### src/rtl/mem_port_arbiter_pkg.sv
// mem_port_arbiter_pkg: shared read-owner encodings for the memory port arbiter
package mem_port_arbiter_pkg;
  typedef enum logic [1:0] {
    OWN_NONE = 2'd0,
    OWN_IF   = 2'd1,
    OWN_DM   = 2'd2
  } owner_e;
  function automatic int streak_w(input int max_streak);
    return max_streak > 0 ? $clog2(max_streak + 1) : 1;
  endfunction
endpackage

### src/rtl/arb_streak_counter.sv
// arb_streak_counter: saturating data-grant streak counter with clear and max flag
module arb_streak_counter
  import mem_port_arbiter_pkg::*;
#(
  parameter int MAX = 4
) (
  input  logic i_clk,
  input  logic i_rst_n,
  input  logic i_inc,
  input  logic i_clr,
  output logic o_at_max
);
  localparam int W = streak_w(MAX);
  logic [W-1:0] r_cnt;
  assign o_at_max = r_cnt >= W'(MAX);
  always_ff @(posedge i_clk or negedge i_rst_n) begin
    if (!i_rst_n) r_cnt <= '0;
    else if (i_clr) r_cnt <= '0;
    else if (i_inc && !o_at_max) r_cnt <= r_cnt + 1'b1;
  end
endmodule

### src/rtl/mem_port_arbiter.sv
// mem_port_arbiter: shares one synchronous memory between fetch and load/store with data priority
module mem_port_arbiter
  import mem_port_arbiter_pkg::*;
#(
  parameter int MAX_DM_STREAK = 4
) (
  input  logic        i_clk,
  input  logic        i_rst_n,
  input  logic        i_if_req,
  input  logic [31:0] i_if_addr,
  input  logic        i_if_flush,
  output logic        o_if_gnt,
  output logic        o_if_rvalid,
  output logic [31:0] o_if_rdata,
  input  logic        i_dm_req,
  input  logic        i_dm_we,
  input  logic [31:0] i_dm_addr,
  input  logic [31:0] i_dm_wdata,
  input  logic [3:0]  i_dm_mask,
  output logic        o_dm_gnt,
  output logic        o_dm_rvalid,
  output logic [31:0] o_dm_rdata,
  output logic [31:0] o_mem_addr,
  output logic        o_mem_ren,
  output logic        o_mem_wen,
  output logic [31:0] o_mem_wdata,
  output logic [3:0]  o_mem_mask,
  input  logic [31:0] i_mem_rdata
);
  logic   w_at_max;
  logic   w_dm_rd;
  owner_e r_owner;
  logic   r_flush;
  arb_streak_counter #(.MAX(MAX_DM_STREAK)) u_streak (
    .i_clk    (i_clk),
    .i_rst_n  (i_rst_n),
    .i_inc    (o_dm_gnt & i_if_req),
    .i_clr    (o_if_gnt | ~i_if_req),
    .o_at_max (w_at_max)
  );
  always_comb begin
    o_dm_gnt    = i_dm_req & (~i_if_req | ~w_at_max);
    o_if_gnt    = i_if_req & ~o_dm_gnt;
    w_dm_rd     = o_dm_gnt & ~i_dm_we;
    o_mem_wen   = o_dm_gnt & i_dm_we;
    o_mem_ren   = o_if_gnt | w_dm_rd;
    o_mem_addr  = o_dm_gnt ? i_dm_addr : o_if_gnt ? i_if_addr : '0;
    o_mem_wdata = o_mem_wen ? i_dm_wdata : '0;
    o_mem_mask  = o_mem_wen ? i_dm_mask : o_mem_ren ? 4'hF : 4'h0;
  end
  always_ff @(posedge i_clk or negedge i_rst_n) begin
    if (!i_rst_n) begin
      r_owner <= OWN_NONE;
      r_flush <= 1'b0;
    end else begin
      r_owner <= o_if_gnt ? OWN_IF : w_dm_rd ? OWN_DM : OWN_NONE;
      r_flush <= o_if_gnt & i_if_flush;
    end
  end
  assign o_if_rvalid = (r_owner == OWN_IF) & ~r_flush;
  assign o_dm_rvalid = r_owner == OWN_DM;
  assign o_if_rdata  = i_mem_rdata;
  assign o_dm_rdata  = i_mem_rdata;
endmodule
### config.mk
export PLATFORM = asap7
export DESIGN_NAME = mem_port_arbiter
export DESIGN_NICKNAME = d
export VERILOG_FILES = /design/src/rtl/mem_port_arbiter_pkg.sv /design/src/rtl/arb_streak_counter.sv /design/src/rtl/mem_port_arbiter.sv
export SDC_FILE = /design/constraint.sdc
export NUM_CORES = 1
export LEC_CHECK = 0
export BUFFER_PORTS_ARGS = -buffer_cell BUFx2_ASAP7_75t_R
export CAP_MARGIN = 20
export CORE_AREA = 0.5 0.5 9.1 9.3
export CORNER = BC
export CTS_CLUSTER_SIZE = 8
export DETAILED_ROUTE_END_ITERATION = 8
export DIE_AREA = 0 0 9.6 9.8
export PLACE_DENSITY = 0.72
export SLEW_MARGIN = 20
export SYNTH_ARGS = -nofsm -noshare
export SYNTH_HDL_FRONTEND = slang
export SYNTH_SLANG_ARGS = --single-unit
### constraint.sdc
# times in ps, capacitances in fF
create_clock -name i_clk -period 210 [get_ports i_clk]
set_input_delay 42 -clock i_clk [delete_from_list [all_inputs] [get_ports i_clk]]
set_output_delay 42 -clock i_clk [all_outputs]
set_load 10 [all_outputs]
# Word-level counts from Yosys, hierarchy flattened
# Index checks and enable logic that the tools add are counted.
word_totals:
  regBits: 6
  latchBits: 0
  mem_bits_rw: 0
  mem_bits_ro: 0
  in_bits: 138
  output_inout_bits: 138
  mem_count: 0
op_classes:
  addsub: 1
  mul: 0
  div: 0
  order_cmp: 1
  eq_ne: 2
  shifts: 0
  muxes: 9
  n_bitwise: 15
  reduce_logical: 3
ops:
  columns: ["cell", "count"]
  rows:
  - ["$mux W32", 3]
  - ["$mux W4", 2]
  - ["$and A1 B1 Y1", 7]
  - ["$mux W3", 2]
  - ["$not A1 Y1", 5]
  - ["$mux W2", 2]
  - ["$add A3 B1 Y3 const B", 1]
  - ["$ge A3 B3 Y1 const B", 1]
  - ["$or A1 B1 Y1", 3]
  - ["$eq A2 B1 Y1 const B", 1]
  - ["$eq A2 B2 Y1 const B", 1]
  - ["$reduce_bool A2 Y1", 1]
  - ["$logic_and A1 B1 Y1", 1]
  - ["$logic_not A1 Y1", 1]

# Longest topological paths before layout
# Gate-level depths: netlist (run 1).
depth:
  word_depth: 9
  mapped_depth: 5
  ltp_nobuf: 3

# Modules after synthesis
# From an unflattened synthesis (run 1), not the netlist that was laid out.
unflattened:
  cells_unflattened: 184
  area_unflattened_um2: 17.919
by_module_without_submodules:
  columns: ["module", "n_inst", "cells_each", "area_each_um2", "seq_area_each_um2"]
  rows:
  - ["mem_port_arbiter", 1, 169, 15.688, 1.137]
  - ["arb_streak_counter", 1, 15, 2.231, 1.137]

# Worst setup path before layout (run 1)
# OpenSTA, ideal clock, no wires.
synth_path:
  path_type: "reg-to-output"
  startpoint: "register u_streak.r_cnt[2]"
  endpoint: "output port o_mem_addr[17]"
  arrival_time_ps: 154.7
  slack_ps: 13.3
  path_stages_with_launch: 6
  path_cell_list: "DFFASRHQNx1 -> NAND2x2 -> AND2x4 -> BUFx12f -> BUFx12f -> AO32x1"
synth_via:
  elab_chain_cells: 8
synth_lines:
  columns: ["item", "line_no", "text"]
  rows:
  - ["from (decl)", "arb_streak_counter.sv:14", "logic [W-1:0] r_cnt;"]
  - ["from (signal assigned)", "arb_streak_counter.sv:19", "else if (i_inc && !o_at_max) r_cnt <= r_cnt + 1'b1;"]
  - ["$ge A3 B3 Y1 *", "arb_streak_counter.sv:15", "assign o_at_max = r_cnt >= W'(MAX);"]
  - ["$not A1 Y1 *", "mem_port_arbiter.sv:42", "o_dm_gnt = i_dm_req & (~i_if_req | ~w_at_max);"]
  - ["$or A1 B1 Y1 *", "mem_port_arbiter.sv:42", null]
  - ["$and A1 B1 Y1 *", "mem_port_arbiter.sv:42", null]
  - ["$not A1 Y1", "mem_port_arbiter.sv:43", "o_if_gnt = i_if_req & ~o_dm_gnt;"]
  - ["$and A1 B1 Y1", "mem_port_arbiter.sv:43", null]
  - ["$mux W32", "mem_port_arbiter.sv:47", "o_mem_addr = o_dm_gnt ? i_dm_addr : o_if_gnt ? i_if_addr : '0;"]
  - ["$mux W32 *", "mem_port_arbiter.sv:47", null]
  - ["to (decl)", "mem_port_arbiter.sv:23", "output logic [31:0] o_mem_addr,"]
# Mark *: on every way between the ends. The rest lies on a longest branch, timed or not.

# Worst setup path in the final report (run 1)
# Same ends and word-level chain as after synthesis.

==> metrics.md, run 1 <==
| Metric | Value |
|---|---|
| Total GRT Usage | `~8.1%` |
| Max-slew violation count | `0` |
| Critical path class | `reg -> out` |
| Worst r2r src | `u_streak.r_cnt[2]` |
| Final ANT Viol Nets | `0` |
| Die area | `94.1 um2` |
| Die width | `around 9.6 um` |
| TritonCTS clock tree | `built` |
| Crit Reg-Reg Endpoint | `r_owner[0]` |
| Seq/Total Area, Yosys | `about an eighth` |
| Max IR drop VDD | `1.32 mV` |
| Mapped Avg Cell Area | `0.101 um2` |
| Leakage | `approximately 24 nW` |
| Power Density | `10,900 nW/um2` |
| Top post-synthesis cells by count | `BUFx2, AND2x2, AO32x1, DFFASRHQNx1, OR2x2` |
| Worst-path clk slew | `9 ps` |
| Cell mode on critical path | `BUFx6f` |
| Failing checks | `negative setup slack` |
| DP Cell Count | `352` |
| Mapped Cells | `175` |
| Ant. Diodes | `0` |
| Yosys warns | `1` |
| Synth unique cells | `20` |
| Worst min path class | `in -> async` |
| Worst-Skew Late Latency | `~26 ps` |
| Sink Count | `6` |
| IO Port Bufs | `between 150 and 200` |
| Primary FF master, synth | `DFFASRHQNx1` |
| Num ports | `276` |
| Worst path bufs/invs | `3` |
| Gr ovfl total | `0` |
| Crit-path leading delay family | `buffers and inverters` |
| Non-Filler Instances | `368` |
| Worst Tran Pin Value | `~68 ps` |
| Synth top area share | `about 30%` |
| Crit. Startpoint | `u_streak.r_cnt[2]` |
| Number of global-route vias before repair | `about 2,400` |
| Reg2reg setup slack | `between 70 and 80 ps` |
| Fraction of layout cells with a size suffix above 1 | `a little over four fifths` |
| Critical path depth in cells | `5` |
| Row count | `32` |
| CTS Root Cell | `BUFx2` |
| Longest Clk Path Bufs | `2` |
| Placeable Area | `around 74 um2` |
| Yosys top cell by area | `BUFx2` |
| DPL Wire Length | `just under 500 um` |
| RSZ-0062 raised after global routing | `true` |
| #FFs+latches synth | `6` |
| CTS Hold Bufs | `0` |
| # fillers | `359` |
| Largest net degree at the start of global routing | `43` |
| Status | `finished, violations left` |
| CP arrival | `approximately 180 ps` |
| Area grow syn2layout | `90.2%` |
| Crit. End Element | `output port` |
| Fin crit period | `roughly 220 ps` |
| Most frequent cell after synthesis | `BUFx2` |
| CP required | `roughly 170 ps` |
| CTS buffer count | `3` |
| Synth area leaders | `BUFx2, AO32x1, AND2x2, DFFASRHQNx1, BUFx12f` |
| H-tree levels | `1` |
| Final nets | `approximately 440` |
| Crit-path cells | `BUFx3 > OR2x6 > BUFx6f > AO32x1 > BUFx6f` |
| Critical path's largest stage delay | `~47 ps` |
| Via count | `about 2,200` |
| Final wirelength | `approximately 700 um` |
| Synthesized area | `between 15 and 20 um2` |
| Post-synthesis async set-or-reset flop share | `between 90% and 100%` |
| MaxCap Viol Count | `0` |
| Setup Skew | `roughly 1 ps` |
| Iteration-0 DRC Markers | `30` |
| Wirelength per Cell | `approximately 1.9 um` |
| Setup violators final | `32` |
| Router iterations before antenna repair | `4` |
| Worst Path Max Fanout | `12` |
| Slew HR | `78.9%` |
| Setup ws final | `-8.03 ps` |
| Worst Setup EP | `o_mem_addr[17]` |
| Reg2Reg Depth | `4` |
| Die height | `9.80 um` |
| Max stage delay cell, worst path | `DFFASRHQNx1` |
| Global-route wire length before repair | `~990 um` |
| Fin. Hold Viols | `0` |
| Final period utilization | `104%` |
| GP Congestion | `0.656` |
| Initial Util | `24.0%` |
| Vias/cell | `6.10` |
| Fmax | `4.59 GHz` |
| CP startpoint kind | `flop` |
| Setup TNS | `-189 ps` |
| # DRC | `0` |
[metal layers]
layer,track usage [%],wire length (um),vias to the layer above
M5,5.17,61,33
M1,-,-,810
M7,0,0,-
M3,15.9,306,259
M6,1.42,8,0
M2,12.3,176,1018
M4,6.01,135,125
[cell families after synthesis]
| kind of cell | count (synthesis) | synth area share (%) |
|---|---|---|
| AO/OA/AOI/OAI | 38 | 24.9 |
| XOR/XNOR | 1 | 0.907 |
| buffers and inverters | 81 | 36.4 |
| flip-flops | 6 | 12.9 |
| other | 1 | 0.247 |
| AND/OR/NAND/NOR | 48 | 24.6 |
[cells in the final DEF, fill, tap and decap left out, drive strengths merged]
| master | count |
|---|---|
| BUF | 199 |
| OA211 | 1 |
| AND2 | 37 |
| AO32 | 32 |
| AND4 | 3 |
| OR2 | 5 |
| AO21 | 1 |
| TIEHI | 6 |
| XOR2 | 1 |
| OA21 | 4 |
| NAND2 | 1 |
| INV | 3 |
| NOR2 | 2 |
| DFFASRHQN | 6 |
| AND3 | 3 |
[worst min path at each step]
stage	start	to	slack (ps)	cells past startpoint
after floorplan	i_rst_n	r_flush	25	0
after global placement	i_rst_n	r_owner[1]	45	1
after detailed placement	i_rst_n	r_owner[0]	46	1
after CTS	i_rst_n	r_owner[0]	11	1
after global routing	i_rst_n	r_owner[1]	9	1
final	i_rst_n	r_owner[0]	11	1
[timing repair]
item                                    CTS  global route
pin swaps                                 9            18
setup buffers                             4             1
gates resized for setup                 148            55
endpoints found under the setup margin   69            60
cloned                                    6             2
[power by group]
| part | switching (mW) | internal [mW] |
|---|---|---|
| registers | 0.00122 | 0.0295 |
| clock network | 0.0150 | 0.0189 |
| logic | 0.165 | 0.136 |
[flip-flops by register name, summed over array words and instances (netlist names)]
register,count
r_flush,1
r_owner,2
u_streak.r_cnt,3
[per-stage QoR]
step                      instance area, um2  total power [mW]  util, %  worst slack [ps]  hold slack, ps
final                                   33.6             0.366     45.6             -8.03            10.9
after floorplan                         17.9             0.311        -              13.3            25.1
after CTS                               31.7             0.351     43.0             -4.26            11.1
after global placement                  27.3             0.275     37.0              10.2            45.1
after detailed placement                27.3             0.276     37.0              8.53            45.5
after global routing                    33.6             0.375     45.6             -12.5            9.43
[final cells by class]
cell class	instances	area [um2]	area share, %
Clock buffer	3	0.219	0.650
Inverter	3	0.146	0.433
Multi-Input combinational cell	90	9.48	28.2
Sequential cell	6	2.27	6.76
Tap cell	64	1.87	5.55
Tie cell	6	0.262	0.780
Timing Repair Buffer	196	19.4	57.7
Power figures use the tool's default switching activity.
==> inputs of run 2 (changes only) <==
Settings changed: GPL_TIMING_DRIVEN set to 0.
==> run 2 against run 1 <==
Against the previous run:
- the run still ends with negative setup slack unresolved
- clock skew about the same
- global-route usage up 2.1 points
- first-iteration DRC count down 60%
- highest routed layer is now M5
- core utilization up 17 points
- combinational power up 54%
- clock power about the same
- critical path depth down 1
- flip-flop and latch count unchanged
- non-clock buffer count up 135
- register-to-register slack worse by 3 ps
- worst hold slack better by 0.18 ps
==> metrics.md, run 2 (synthesis results as in run 1) <==
| Metric | Value |
|---|---|
| Setup violators final | `66` |
| Router iterations before antenna repair | `4` |
| Die height | `9.80 um` |
| Die area | `between 90 and 100 um2` |
| Wirelength per Cell | `approximately 1.8 um` |
| Largest registers | `u_streak.r_cnt: 3 flops, r_owner: 2 flops, r_flush: 1 flops` |
| Leakage | `between 30 and 40 nW` |
| Worst r2r src | `u_streak.r_cnt[2]` |
| Sink Count | `6` |
| Fraction of layout cells with a size suffix above 1 | `between 80% and 90%` |
| MaxCap Viol Count | `0` |
| Final wirelength | `roughly 880 um` |
| Fin crit period | `224 ps` |
| Crit. Startpoint | `u_streak.r_cnt[2]` |
| Gr ovfl total | `0` |
| RSZ-0062 raised after global routing | `true` |
| Fmax | `about 4.5 GHz` |
| Worst-path clk slew | `a little over 9 ps` |
| M3 wire len | `about 380 um` |
| Non-Filler Instances | `500` |
| M4 WL | `between 150 and 200 um` |
| Sw frac | `between 50 and 60%` |
| TritonCTS clock tree | `built` |
| CP startpoint kind | `flop` |
| Final ANT Viol Nets | `0` |
| Max-slew violation count | `0` |
| Placeable Area | `between 70 and 80 um2` |
| Row count | `32` |
| Max FFs per register | `3` |
| Iteration-0 DRC Markers | `12` |
| Final nets | `576` |
| Setup ws final | `-13.6 ps` |
| Worst Hold Slack | `between 10 and 15 ps` |
| Comb power frac | `87.7%` |
| Setup TNS | `-568 ps` |
| CP arrival | `about 180 ps` |
| Internal power | `roughly 240 uW` |
| Slew HR | `between 80% and 90%` |
| # fillers | `378` |
| Status | `finished, violations left` |
| Sequential share of power | `around 5.8%` |
| Ant. Diodes | `0` |
| Power Density | `about 11,000 nW/um2` |
| Global-route wire length before repair | `~1300 um` |
| H-tree levels | `1` |
| Area grow syn2layout | `161%` |
| CP required | `around 170 ps` |
| CTS Root Cell | `BUFx2` |
| Initial Util | `about a quarter` |
| Clock power frac | `under 10%` |
| Switching power | `around 290 uW` |
| DPL Wire Length | `around 660 um` |
| Via count | `~2,800` |
| Longest Clk Path Bufs | `2` |
| Overall power | `527 uW` |
| Worst Tran Pin Value | `37.5 ps` |
| Dpl ws | `-5.54 ps` |
| Failing checks | `negative setup slack` |
| Setup Skew | `between 0.9 and 1 ps` |
| Num ports | `276` |
| GP Congestion | `0.627` |
| Worst min path class | `in -> async` |
| Number of global-route vias before repair | `roughly 3,000` |
| Most frequent cells in the layout | `BUFx2, BUFx6f, AO32x1, AND2x4` |
| Worst Path Max Fanout | `10` |
| DP Cell Count | `487` |
| Fin. Hold Viols | `0` |
| Top reg by flops | `u_streak.r_cnt` |
| Critical path class | `reg -> out` |
| Crit. End Element | `output port` |
| Die width | `between 9 and 10 um` |
| Vias/cell | `between 5 and 6` |
| Final period utilization | `106%` |
| CTS buffer count | `3` |
| IO Port Bufs | `about 240` |
| Wire length on M2 | `approximately 250 um` |
| # DRC | `0` |
| Max IR drop VDD | `roughly 2.2 mV` |
| Worst-Skew Late Latency | `between 20 and 30 ps` |
| Commonest non-fill, non-tap cell in the layout | `BUFx2` |
| Largest net degree at the start of global routing | `11` |
| Total GRT Usage | `roughly 10%` |
[run 2: changes by cell type in the layout (fill, tap and decap cells not counted)]
cell / previous run / this run
AND2x2: 33 / 14
BUFx12f: 0 / 14
OR2x6: 1 / 0
BUFx3: 13 / 12
BUFx2: 111 / 243
BUFx6f: 56 / 51
AND2x6: 1 / 0
AND2x4: 3 / 20
OR2x2: 4 / 5
BUFx4f: 19 / 14
[run 2: metrics by stage]
step | util, % | cell area (um2)
detailed placement | 50.9 | 37.5
CTS | 59.6 | 43.9
floorplan | - | 17.9
finish | 62.5 | 46.1
global route | 62.5 | 46.1
global placement | 50.9 | 37.5
[run 2: layout make-up]
class	count	area [um2]	share of cell area, %
multi-input combinational	87	10.0	21.8
buffer	78	6.60	14.3
tap	64	1.87	4.05
tie	6	0.262	0.569
sequential	6	2.27	4.94
inverter	3	0.146	0.316
timing repair buffer	253	24.7	53.6
clock buffer	3	0.219	0.475
[run 2: critical path, cell delays in order, from the launching register on]
cell,delay [ps]
DFFASRHQNx1,53
OR2x2,30
BUFx3,22
AO32x1,27
BUFx4f,20
[run 2: layer usage]
metal | vias to the layer above | track usage (%) | share of wire (%)
M1 | 1071 | - | -
M6 | 0 | 0 | 0
M5 | 0 | 6.51 | 10
M4 | 124 | 6.19 | 19
M7 | - | 0 | 0
M3 | 346 | 19.3 | 43
M2 | 1259 | 18.3 | 28
[run 2: what timing repair did]
action,in CTS,in global routing
setup buffers,1,3
pin swaps,24,12
endpoints found under the setup margin,69,72
cloned,4,2
hold buffers,0,0
gates resized for setup,218,27
[run 2: final timing paths]
path,end,slack [ps],cells after the start
max,o_mem_addr[15],-14,4
min,u_streak.r_cnt[2],11,1
max reg2reg,r_owner[1],74,3
min reg2reg,u_streak.r_cnt[0],49,1
max in group asynchronous,r_owner[0],188,1
min in group i_clk,r_flush,26,2
[run 2: power groups by stage]
stage / logic [mW] / clock network [mW] / registers [mW]
after global routing: 0.472 / 0.0354 / 0.0308
final: 0.463 / 0.0339 / 0.0307
after floorplan: 0.280 / 0 / 0.0311
after CTS: 0.448 / 0.0337 / 0.0308
after detailed placement: 0.391 / 0 / 0.0312
after global placement: 0.390 / 0 / 0.0312
==> inputs of run 3 (changes only) <==
Settings changed: SKIP_LAST_GASP set to 1.
==> run 3 against run 2 <==
Against the previous run:
- sequential share of layout area grew 0.095 points
- combinational power is 1% lower
- the flow still finishes with violations (negative setup slack)
- critical endpoint unchanged
- maximum frequency barely moved
- register-to-register slack hardly changed
==> metrics.md, run 3 (synthesis results as in run 1) <==
| Metric | Value |
|---|---|
| Leakage | `around 32 nW` |
| Most frequent cells in the layout | `BUFx2, BUFx6f, AO32x1, BUFx4f, AND2x4` |
| Commonest non-fill, non-tap cell in the layout | `BUFx2` |
| Worst min path class | `in -> async` |
| CTS Root Cell | `BUFx2` |
| Design area | `45.2 um2` |
| Via count | `2,770` |
| Placed cell area | `between 30 and 40 um2` |
| Crit Reg-Reg Endpoint | `r_owner[1]` |
| RSZ-0062 raised after global routing | `true` |
| # DRC | `0` |
| Max FFs per register | `3` |
| Setup violators final | `66` |
| Sink Count | `6` |
| GP Congestion | `around 0.63` |
| Crit-path cells | `OR2x2 > BUFx3 > AO32x1 > BUFx4f` |
| # fillers | `~380` |
| Final nets | `approximately 570` |
| MaxCap Viol Count | `0` |
| M4 WL | `between 150 and 200 um` |
| Total GRT Usage | `10.1%` |
| Die width | `9.60 um` |
| Area grow syn2layout | `156%` |
| CP arrival | `~180 ps` |
| Worst r2r src | `u_streak.r_cnt[2]` |
| Number of global-route vias before repair | `2,994` |
| Longest Clk Path Bufs | `2` |
| Placeable Area | `approximately 74 um2` |
| Dpl ws | `-5.54 ps` |
| DPL Wire Length | `about 660 um` |
| Fin crit period | `approximately 220 ps` |
| Initial Util | `24.0%` |
| Sequential Area | `around 2.3 um2` |
| Fin. Hold Viols | `0` |
| Status | `finished, violations left` |
| Final ANT Viol Nets | `0` |
| Max IR drop VDD | `around 2.2 mV` |
| Critical path's largest stage delay | `53 ps` |
| Area of the multi-input gates | `9.97 um2` |
| DP Cell Count | `slightly below 500` |
| Largest net degree at the start of global routing | `11` |
| Largest registers | `u_streak.r_cnt: 3 flops, r_owner: 2 flops, r_flush: 1 flops` |
| TritonCTS clock tree | `built` |
| Fmax | `roughly 4.5 GHz` |
| IO Port Bufs | `243` |
| Critical path class | `reg -> out` |
| Top reg by flops | `u_streak.r_cnt` |
| Worst-path clk slew | `9 ps` |
| CP required | `168 ps` |
| M3 wire len | `between 300 and 400 um` |
| Failing checks | `negative setup slack` |
| Ant. Diodes | `0` |
| Reg2reg setup slack | `roughly 73 ps` |
| Gr ovfl total | `0` |
| Die height | `~9.8 um` |
| Die area | `94.1 um2` |
| Final wirelength | `roughly 840 um` |
| Global-route wire length before repair | `between 1000 and 1500 um` |
| Vias/cell | `around 5.6` |
| Max-slew violation count | `0` |
| Setup ws final | `-13.6 ps` |
| Max stage delay cell, worst path | `DFFASRHQNx1` |
| H-tree levels | `1` |
| Non-Filler Instances | `between 400 and 500` |
| Num ports | `approximately 280` |
| Worst-Skew Late Latency | `approximately 26 ps` |
| Row count | `32` |
| Power Density | `11,500 nW/um2` |
| CTS Hold Bufs | `0` |
| Worst Path Max Fanout | `10` |
| Wirelength per Cell | `roughly 1.7 um` |
| Crit. End Element | `output port` |
| Reg2Reg Depth | `3` |
| Final core occ | `between 60% and 70%` |
| Setup Skew | `roughly 1 ps` |
| Wire length on M2 | `231 um` |
| Final period utilization | `106%` |
| Router iterations before antenna repair | `2` |
| Iteration-0 DRC Markers | `35` |
| Fraction of layout cells with a size suffix above 1 | `approximately nine tenths` |
| CTS buffer count | `3` |
| Worst Tran Pin Value | `around 38 ps` |
| Slew HR | `about nine tenths` |
| CP startpoint kind | `flop` |
| Setup TNS | `-582 ps` |
## run 3: cell types whose count changed in the layout (fill, tap and decap cells not counted)
cell	delta
BUFx12f	-3
BUFx2	+2
AND2x2	+1
BUFx6f	-7
BUFx4f	+11
BUFx3	-5
AND2x4	-1
## run 3: what timing repair did
action	in CTS	in global routing
setup buffers	1	2
setup endpoints to repair	69	70
resized for setup	196	32
pin swaps	24	11
cloned	4	1
## run 3: where the power goes
part / internal, mW / switching [mW] / leakage, nW
logic: 0.189 / 0.267 / 31.3
registers: 0.0295 / 0.00123 / 0.635
clock network: 0.0189 / 0.0153 / 0.130
## run 3: layout make-up
class                   instances  share of cell area, %
repair buffers                251                   52.8
inverters                       3                  0.322
flip-flops and latches          6                   5.03
multi-input cells              87                   22.1
clock buffers                   3                  0.484
plain buffers                  78                   14.6
tie cells                       6                  0.580
well taps                      64                   4.13
## run 3: worst max-delay path by stage
stage | start | cells past startpoint | slack (ps) | endpoint
after detailed placement | i_dm_req | 7 | -6 | o_mem_addr[28]
after global placement | i_dm_req | 7 | -5 | o_mem_addr[27]
after floorplan | u_streak.r_cnt[2] | 5 | 13 | o_mem_addr[17]
final | u_streak.r_cnt[2] | 4 | -14 | o_mem_addr[15]
after global routing | u_streak.r_cnt[2] | 6 | -18 | o_mem_addr[27]
after CTS | u_streak.r_cnt[2] | 6 | -14 | o_mem_addr[27]
## run 3: per-layer routing
layer,global-route usage (%),share of wire [%],vias to the layer above
M3,19.2,42,346
M1,-,-,1067
M5,6.51,11,0
M4,6.68,20,123
M2,17.5,27,1234
M6,0,0,0
M7,0,0,-
## run 3: per-stage QoR
stage | power (mW) | hold WS, ps
after floorplan | 0.311 | 25.1
after global placement | 0.422 | 44.9
after detailed placement | 0.423 | 45.4
after CTS | 0.506 | 11.3
after global routing | 0.532 | 9.99
final | 0.522 | 10.6
## run 3: worst max-delay path, delay by kind of cell (launching register included)
family,cells,cell delay [ps]
buf+inv,2,42
simple gates,1,30
compound gates,1,27
flops,1,53
